$ cat config.mk
export PLATFORM = asap7
export DESIGN_NAME = div_n_seq
export DESIGN_NICKNAME = d
export VERILOG_FILES = /design/src/rtl/arith_pkg.sv /design/src/rtl/full_add_n_bit.sv /design/src/rtl/div_n_seq.sv
export SDC_FILE = /design/constraint.sdc
export NUM_CORES = 1
export LEC_CHECK = 0
export ABC_AREA = 1
export ABC_CLOCK_PERIOD_IN_PS = 670
export BUFFER_PORTS_ARGS = -buffer_cell BUFx2_ASAP7_75t_R
export CORE_MARGIN = 0.5
export CORE_UTILIZATION = 61
export CORNER = TC
export CTS_CLUSTER_SIZE = 28
export DETAILED_ROUTE_END_ITERATION = 7
export PLACE_DENSITY = 0.94
export SLEW_MARGIN = 20
export SYNTH_ARGS = -nofsm -noshare
export SYNTH_HDL_FRONTEND = slang
export SYNTH_SLANG_ARGS = --single-unit
$ cat constraint.sdc
# times in ps, capacitances in fF
create_clock -name clk -period 670 [get_ports clk]
set_input_delay 33.5 -clock clk [delete_from_list [all_inputs] [get_ports clk]]
set_output_delay 33.5 -clock clk [all_outputs]
set_load 2 [all_outputs]
$ cat src/rtl/arith_pkg.sv
// rtl/arith_pkg.sv - shared state encoding and sizing helpers for the lab arithmetic datapath
//
// Purpose : types and constants shared by the sequential divider and its helpers.
// Contents: div_state_e   - divider FSM states (IDLE, RUN, DONE)
//           DIV_N         - default operand width
//           DIV_CNT_W     - bit-counter width for the default operand width, $clog2(N)
//           cnt_width()   - bit-counter width for any operand width N >= 2

package arith_pkg;

    typedef enum logic [1:0] {
        IDLE = 2'd0,
        RUN  = 2'd1,
        DONE = 2'd2
    } div_state_e;

    localparam int DIV_N     = 4;
    localparam int DIV_CNT_W = $clog2(DIV_N);

    // The counter must be able to hold N-1.
    function automatic int cnt_width(input int n);
        return (n > 1) ? $clog2(n) : 1;
    endfunction

endpackage

$ cat src/rtl/full_add_n_bit.sv
// rtl/full_add_n_bit.sv - N-bit ripple-carry adder
//
// Purpose : {c_out, sum} = a + b + c_in.
// Ports   : a, b  [N-1:0] in  - addends
//           c_in          in  - carry in
//           sum   [N-1:0] out - sum bits
//           c_out         out - carry out of the MSB

module full_add_n_bit #(
    parameter int N = 4
) (
    input  logic [N-1:0] a,
    input  logic [N-1:0] b,
    input  logic         c_in,
    output logic [N-1:0] sum,
    output logic         c_out
);

    logic [N:0] w_carry;

    assign w_carry[0] = c_in;

    for (genvar i = 0; i < N; i++) begin : g_bit
        assign sum[i]       = a[i] ^ b[i] ^ w_carry[i];
        assign w_carry[i+1] = (a[i] & b[i]) | (w_carry[i] & (a[i] ^ b[i]));
    end

    assign c_out = w_carry[N];

endmodule

$ cat src/rtl/div_n_seq.sv
// rtl/div_n_seq.sv - sequential N-bit unsigned restoring divider, one quotient bit per clock
//
// Purpose : computes quotient and remainder of dividend / divisor using a start/done handshake.
// Ports   : clk                  in  - system clock, rising edge
//           resetn               in  - synchronous active-low reset
//           start                in  - request a division, sampled only in IDLE
//           dividend   [N-1:0]   in  - captured on the accepted start
//           divisor    [N-1:0]   in  - captured on the accepted start
//           busy                 out - high in RUN and DONE
//           done                 out - one-cycle pulse, results valid from this cycle on
//           quotient   [N-1:0]   out - held until the next completed operation
//           remainder  [N-1:0]   out - held until the next completed operation
//           div_by_zero          out - divide-by-zero flag of the last operation

module div_n_seq
    import arith_pkg::*;
#(
    parameter int N = DIV_N
) (
    input  logic         clk,
    input  logic         resetn,
    input  logic         start,
    input  logic [N-1:0] dividend,
    input  logic [N-1:0] divisor,
    output logic         busy,
    output logic         done,
    output logic [N-1:0] quotient,
    output logic [N-1:0] remainder,
    output logic         div_by_zero
);

    localparam int CW = cnt_width(N);

    div_state_e    r_state;
    logic [N:0]    r_rem;       // partial remainder, one bit wider than the operands
    logic [N-1:0]  r_qreg;      // dividend bits shift out the top, quotient bits shift in the bottom
    logic [N-1:0]  r_divisor;
    logic [CW-1:0] r_cnt;

    logic [N:0]    w_r_shift;
    logic [N:0]    w_trial;
    logic          w_borrow;
    logic [N:0]    w_rem_next;
    logic [N-1:0]  w_q_next;
    logic          w_unused_cout;

    assign w_r_shift = {r_rem[N-1:0], r_qreg[N-1]};

    // Trial subtraction r - {0, divisor} as r + ~{0, divisor} + 1.
    full_add_n_bit #(
        .N(N + 1)
    ) u_trial_sub (
        .a     (w_r_shift),
        .b     (~{1'b0, r_divisor}),
        .c_in  (1'b1),
        .sum   (w_trial),
        .c_out (w_unused_cout)
    );

    // A negative trial result means the divisor did not fit: keep the shifted value.
    assign w_borrow   = w_trial[N];
    assign w_rem_next = w_borrow ? w_r_shift : w_trial;
    assign w_q_next   = {r_qreg[N-2:0], ~w_borrow};

    always_ff @(posedge clk) begin
        if (!resetn) begin
            r_state     <= IDLE;
            r_rem       <= '0;
            r_qreg      <= '0;
            r_divisor   <= '0;
            r_cnt       <= '0;
            busy        <= 1'b0;
            done        <= 1'b0;
            quotient    <= '0;
            remainder   <= '0;
            div_by_zero <= 1'b0;
        end else begin
            case (r_state)
                IDLE: begin
                    done <= 1'b0;
                    if (start) begin
                        r_divisor   <= divisor;
                        r_rem       <= '0;
                        r_qreg      <= dividend;
                        r_cnt       <= CW'(N - 1);
                        busy        <= 1'b1;
                        div_by_zero <= 1'b0;
                        if (divisor == '0) begin
                            // Nothing to iterate: publish the saturated result now.
                            r_state     <= DONE;
                            done        <= 1'b1;
                            quotient    <= '1;
                            remainder   <= dividend;
                            div_by_zero <= 1'b1;
                        end else begin
                            r_state <= RUN;
                        end
                    end
                end

                RUN: begin
                    r_rem  <= w_rem_next;
                    r_qreg <= w_q_next;
                    r_cnt  <= r_cnt - 1'b1;
                    if (r_cnt == '0) begin
                        r_state   <= DONE;
                        done      <= 1'b1;
                        quotient  <= w_q_next;
                        remainder <= w_rem_next[N-1:0];
                    end
                end

                DONE: begin
                    r_state <= IDLE;
                    busy    <= 1'b0;
                    done    <= 1'b0;
                end

                default: begin
                    r_state <= IDLE;
                    busy    <= 1'b0;
                    done    <= 1'b0;
                end
            endcase
        end
    end

endmodule
==> impl_metrics.json, run 1 <==
{
  "timing.hold.worst.start": "dividend[3]",
  "power_density_mw_per_mm2": 5160,
  "netlist_top_cells_area": "DFFHQNx1_ASAP7_75t_R (38%), NOR2x1_ASAP7_75t_R (9.2%), NAND2x1_ASAP7_75t_R (7.5%), INVx1_ASAP7_75t_R (5.2%), AOI21x1_ASAP7_75t_R (5.0%)",
  "grt_pass1_wl_um": 557,
  "cp-end-kind": "register",
  "htreeDepth": 1,
  "unrepaired_setup_endpoints_after_global_routing": "no",
  "vdd_drop_max_uv": 3220,
  "setup_viol": 0,
  "switching_power_total_w": 0.0000446,
  "num-nets-final": 201,
  "antenna_cells": 0,
  "num-fill-cells": 161,
  "syn_inst": 164,
  "post_place_cell_area_um2": 23.5,
  "max_freq_mhz": 2760,
  "period_minus_slack_ps": 362,
  "maxCapViolations": 0,
  "detail_route.wl_per_cell_um": 1.42,
  "internal_power_w": 0.0000780,
  "floorplan.initialDensity": 0.640,
  "worst_min_delay_path_category": "primary input to register",
  "pwr-share-comb": 0.351,
  "postCtsHoldBufs": 0,
  "yosysWarningCount": 1,
  "preCtsSetupSlack_ps": 309,
  "finalMaxSlewViolations": 0,
  "finalWirelength_um": 324,
  "worst-slew-pin-transition_ps": 102,
  "timing.critical_path.from": "r_qreg[3]",
  "power.switching_fraction": 0.364,
  "layout.core_utilization": 0.725,
  "io_pins": 22,
  "mappedNetlistNets": 178,
  "setup_total_negative_slack_ps": 0,
  "ant_nets": 0,
  "final_worst_setup_slack_ps": 308,
  "grt_use_total": 0.0889,
  "category_of_the_most_critical_setup_path": "register to register",
  "required_ps": 710,
  "area.growth.synth_to_final_pct": 13.3,
  "share_clk_of_total_power": 0.164,
  "clockRootBuffer": "BUFx2_ASAP7_75t_R",
  "ys_seq_area_frac": 0.375,
  "synthMostInstantiatedCell": "DFFHQNx1_ASAP7_75t_R",
  "r2r-start": "r_qreg[3]",
  "dieArea_um2": 47.1,
  "drtIter0Drc": 38,
  "ctsResizeCount": 0,
  "detail_route.first_pass.iterations": 2,
  "global_route.overflow_total": 0,
  "layout_worst_path_cycle_share": 0.541,
  "seqCellArea_um2": 7.87,
  "synth_area_um2": 21.0,
  "tritoncts_num_sinks": 27,
  "fp.dieH_um": 6.86,
  "postSynth.asyncResetShare": 0,
  "detailroute.via_count": 1379,
  "max-slew-margin-rel": 0.682,
  "routed_via_density": 6.05,
  "critical_path_launch_point_type": "register",
  "yosys-top-cells-count": "DFFHQNx1_ASAP7_75t_R (27), INVx1_ASAP7_75t_R (25), NOR2x1_ASAP7_75t_R (22), NAND2x1_ASAP7_75t_R (18), OA21x2_ASAP7_75t_R (10)",
  "synth_seq_cells": 27,
  "placement_rows": 21,
  "synth_top_flop_cell": "DFFHQNx1_ASAP7_75t_R",
  "cts.path.max_buffers": 2,
  "final_area_um2": 23.8,
  "core_region_area_um2": 32.8,
  "critPathMaxFanout": 8,
  "netlist.top_cell.by_area": "DFFHQNx1_ASAP7_75t_R",
  "gp_routability_congestion": 0.495,
  "run_status": "finished clean",
  "power.static_leakage_nw": 18.0,
  "port_buffers": 21,
  "netlist-cell-type-count": 25,
  "layout-drive-gt1-share": 0.290,
  "hpwlAfterDp_um": 257,
  "grt_start_max_net_pins": 20,
  "worst_ep_arrival_time_ps": 402,
  "synth_area_per_cell_um2": 0.128,
  "grt_pass1_vias": 1338,
  "cts_tree": "built",
  "die-width_um": 6.86,
  "power_frac_seq": 0.485,
  "post-synth-top-area-fraction": 0.375,
  "cts_post_setup_buffers_inserted": 0,
  "worst_skew_pair.late_latency_ps": 51,
  "clock-skew-final_ps": 4.96,
  "hold_viol_final": 0,
  "route.detailed.drc": 0,
  "multi_input_comb_area_um2": 11.6,
  "cts_buffers": 3,
  "cts.reportedPaths.clkPinSlew_ps": 43
}
## cell usage in the layout, fill, tap and decap left out, types with 4 or more instances in the layout
master / Yosys / final
AND3x1_ASAP7_75t_R: 4 / 4
AOI21x1_ASAP7_75t_R: 9 / 9
BUFx2_ASAP7_75t_R: 2 / 25
DFFHQNx1_ASAP7_75t_R: 27 / 27
INVx1_ASAP7_75t_R: 25 / 25
NAND2x1_ASAP7_75t_R: 18 / 18
NAND3x1_ASAP7_75t_R: 4 / 4
NOR2x1_ASAP7_75t_R: 22 / 22
OA211x2_ASAP7_75t_R: 5 / 5
OA21x2_ASAP7_75t_R: 10 / 10
OAI21x1_ASAP7_75t_R: 8 / 8
OR3x1_ASAP7_75t_R: 4 / 4
## final cells by class
cell class	count	share of cell area
repair buffers	21	0.0644
multi-input cells	106	0.487
inverters	28	0.0540
flip-flops and latches	27	0.331
well taps	42	0.0515
clock buffers	4	0.0123
## final timing paths
check                 endpoint  slack [ps]  depth (start not counted)
setup / recovery  remainder[0]         308                         12
hold reg to reg    quotient[1]          59                          1
setup reg to reg  remainder[0]         308                         12
hold / removal       r_qreg[3]          16                          3
## per-stage QoR
step	power [W]	instances	hold slack (ps)
floorplan	0.0000979	164	53.8
detailed placement	0.000105	224	59.1
global route	0.000126	228	13.7
CTS	0.000123	228	13.9
global placement	0.000104	224	59.7
finish	0.000123	228	15.6
## worst max-delay path, stage by stage, from the launching register on
cell	delay, ps
DFFHQNx1_ASAP7_75t_R	70
INVx1_ASAP7_75t_R	23
NOR2x1_ASAP7_75t_R	22
FAx1_ASAP7_75t_R	25
INVx1_ASAP7_75t_R	18
FAx1_ASAP7_75t_R	30
FAx1_ASAP7_75t_R	28
XOR2x2_ASAP7_75t_R	46
INVx1_ASAP7_75t_R	28
NAND2x1_ASAP7_75t_R	14
AOI21x1_ASAP7_75t_R	17
NOR2x1_ASAP7_75t_R	18
NOR2x1_ASAP7_75t_R	11
## power groups by stage
| stage | sequential [W] | clock [W] | combinational [W] |
|---|---|---|---|
| final | 0.0000595 | 0.0000201 | 0.0000430 |
| after detailed placement | 0.0000617 | 0 | 0.0000429 |
| after CTS | 0.0000595 | 0.0000201 | 0.0000431 |
| after floorplan | 0.0000613 | 0 | 0.0000366 |
| after global placement | 0.0000616 | 0 | 0.0000420 |
| after global routing | 0.0000598 | 0.0000213 | 0.0000451 |
## flip-flops by register name (all words and copies together), names as in the netlist
register / flops
done: 1
r_qreg: 4
div_by_zero: 1
r_cnt: 2
busy: 1
remainder: 4
r_rem: 4
r_divisor: 4
r_state: 2
quotient: 4
## cell families after synthesis
| family | count (synthesis) | share of synthesized area |
|---|---|---|
| AO/OA/AOI/OAI | 40 | 0.228 |
| adder cells (fa/ha/maj) | 3 | 0.0292 |
| AND/OR/NAND/NOR | 62 | 0.286 |
| XOR/XNOR | 1 | 0.00764 |
| buffers and inverters | 31 | 0.0737 |
| flip-flops | 27 | 0.375 |
## routing by layer
layer / track usage / vias up / wire, um
M1: - / 562 / -
M2: 0.198 / 726 / 122
M3: 0.200 / 70 / 174
M4: 0.0130 / 19 / 19
M5: 0.0182 / 2 / 7
M6: 0 / 0 / 0
M7: 0 / - / 0
No activity file was read; power rests on OpenSTA's default activity.
==> run 2: changes to the inputs <==
- ABC_CLOCK_PERIOD_IN_PS: 670 -> 350
- CORE_UTILIZATION: 61 -> 57
- PLACE_DENSITY: 0.94 -> 0.89
- clock period: 670 -> 350 ps (I/O delays scaled with it)
==> impl_metrics.json, run 2 (synthesis results as in run 1) <==
{
  "run_status": "finished clean",
  "antenna_cells": 0,
  "finalMaxSlewViolations": 0,
  "finalWirelength_um": 334,
  "worst_ep_arrival_time_ps": 384,
  "tritoncts_num_sinks": 27,
  "category_of_the_most_critical_setup_path": "register to register",
  "route.detailed.drc": 0,
  "floorplan.initialDensity": 0.589,
  "unrepaired_setup_endpoints_after_global_routing": "yes",
  "cts.path.max_buffers": 2,
  "m4_length_um": 14,
  "cts_tree": "built",
  "required_ps": 389,
  "routed.top_layer": "M5",
  "power_density_mw_per_mm2": 9810,
  "period_minus_slack_ps": 345,
  "ant_nets": 0,
  "die-width_um": 7.07,
  "placement_rows": 22,
  "layout_worst_path_cycle_share": 0.987,
  "vdd_drop_max_uv": 3120,
  "fp.dieH_um": 7.07,
  "worst_skew_pair.late_latency_ps": 51,
  "grt_use_total": 0.0894,
  "max_freq_mhz": 2900,
  "multi_input_comb_area_um2": 11.6,
  "worst-slew-pin-transition_ps": 91.8,
  "hold_viol_final": 0,
  "worst-r2r-cell-count": 12,
  "detailroute.via_count": 1397,
  "cp-end-kind": "register",
  "seqCellArea_um2": 7.87,
  "setup_total_negative_slack_ps": 0,
  "grt_pass1_wl_um": 571,
  "wl_m2_um": 122,
  "num-fill-cells": 182,
  "clock-skew-final_ps": 5.26,
  "final_area_um2": 24.5,
  "clockRootBuffer": "BUFx2_ASAP7_75t_R",
  "gp_routability_congestion": 0.487,
  "global_route.overflow_total": 0,
  "htreeDepth": 1,
  "hold_path_depth": 4,
  "setup_viol": 0,
  "critical_path_launch_point_type": "register",
  "core_region_area_um2": 35.6,
  "drtIter0Drc": 18,
  "detail_route.wl_per_cell_um": 1.41,
  "worst_min_delay_path_category": "primary input to register",
  "area.growth.synth_to_final_pct": 16.7,
  "hpwlAfterDp_um": 261,
  "power.static_leakage_nw": 18.9,
  "maxCapViolations": 0,
  "dr_wl_m3_um": 188,
  "grt_pass1_vias": 1410,
  "critPathMaxFanout": 8,
  "final-instance-count-excl-fill": 237,
  "max-slew-margin-rel": 0.713,
  "grt_start_max_net_pins": 20,
  "num-nets-final": 208,
  "detail_route.first_pass.iterations": 2,
  "routed_via_density": 5.89,
  "cts.reportedPaths.clkPinSlew_ps": 45,
  "dieArea_um2": 49.9,
  "layout-drive-gt1-share": 0.332,
  "dp.cells": 228,
  "layout.core_utilization": 0.688,
  "port_buffers": 21,
  "post_place_cell_area_um2": 23.7,
  "io_pins": 22,
  "cts_buffers": 3,
  "most_frequent_cells_in_the_layout": "DFFHQNx1_ASAP7_75t_R (27), BUFx2_ASAP7_75t_R (27), INVx1_ASAP7_75t_R (23), NOR2x1_ASAP7_75t_R (21), NAND2x1_ASAP7_75t_R (18)",
  "hold_ws_ps": 6.47
}
==> run 2: timing repair <==
item,4_1_cts,5_1_grt
pin swaps,0,12
setup buffers,0,3
gates resized for setup,1,2
endpoints found under the hold margin,2,0
endpoints found under the setup margin,3,7
hold buffers,2,0
==> run 2: through the flow <==
stage	worst slack, ps	power (W)
2_1_floorplan	9.47	0.000187
3_3_place_gp	12.2	0.000200
3_5_place_dp	-1.45	0.000202
4_1_cts	4.07	0.000237
5_1_grt	-7.23	0.000248
6_report	4.61	0.000240
==> run 2: layout make-up <==
type,instances,area share
timing repair buffer,28,0.0863
sequential,27,0.321
multi-input combinational,106,0.474
clock buffer,4,0.0119
inverter,28,0.0536
tap,44,0.0524
==> run 2: worst paths after layout <==
check | slack, ps | from | endpoint
worst max-delay path | 5 | r_qreg[3] | remainder[0]
worst max register to register | 5 | r_qreg[3] | remainder[0]
worst min register to register | 59 | quotient[2] | quotient[2]
worst min-delay path | 6 | dividend[1] | r_qreg[1]
==> run 2: power breakdown <==
part	internal (W)	switching, W
registers	0.000106	0.00000811
clock network	0.0000117	0.0000268
logic	0.0000356	0.0000524
==> run 2: worst max-delay path, stage by stage (launching register included) <==
cell and delay, ps:
DFFHQNx1_ASAP7_75t_R 66, INVx2_ASAP7_75t_R 17, NOR2x2_ASAP7_75t_R 15, FAx1_ASAP7_75t_R 25, INVx1_ASAP7_75t_R 22, FAx1_ASAP7_75t_R 36, FAx1_ASAP7_75t_R 27, XOR2x2_ASAP7_75t_R 48
INVx2_ASAP7_75t_R 20, NAND2x1_ASAP7_75t_R 13, AOI21x1_ASAP7_75t_R 17, NOR2x1_ASAP7_75t_R 16, NOR2x1_ASAP7_75t_R 11
==> run 2: metal layers <==
metal / vias to the layer above / track usage
M7: - / 0
M3: 45 / 0.204
M5: 0 / 0.0233
M4: 22 / 0.0203
M2: 754 / 0.182
M6: 0 / 0
M1: 576 / -
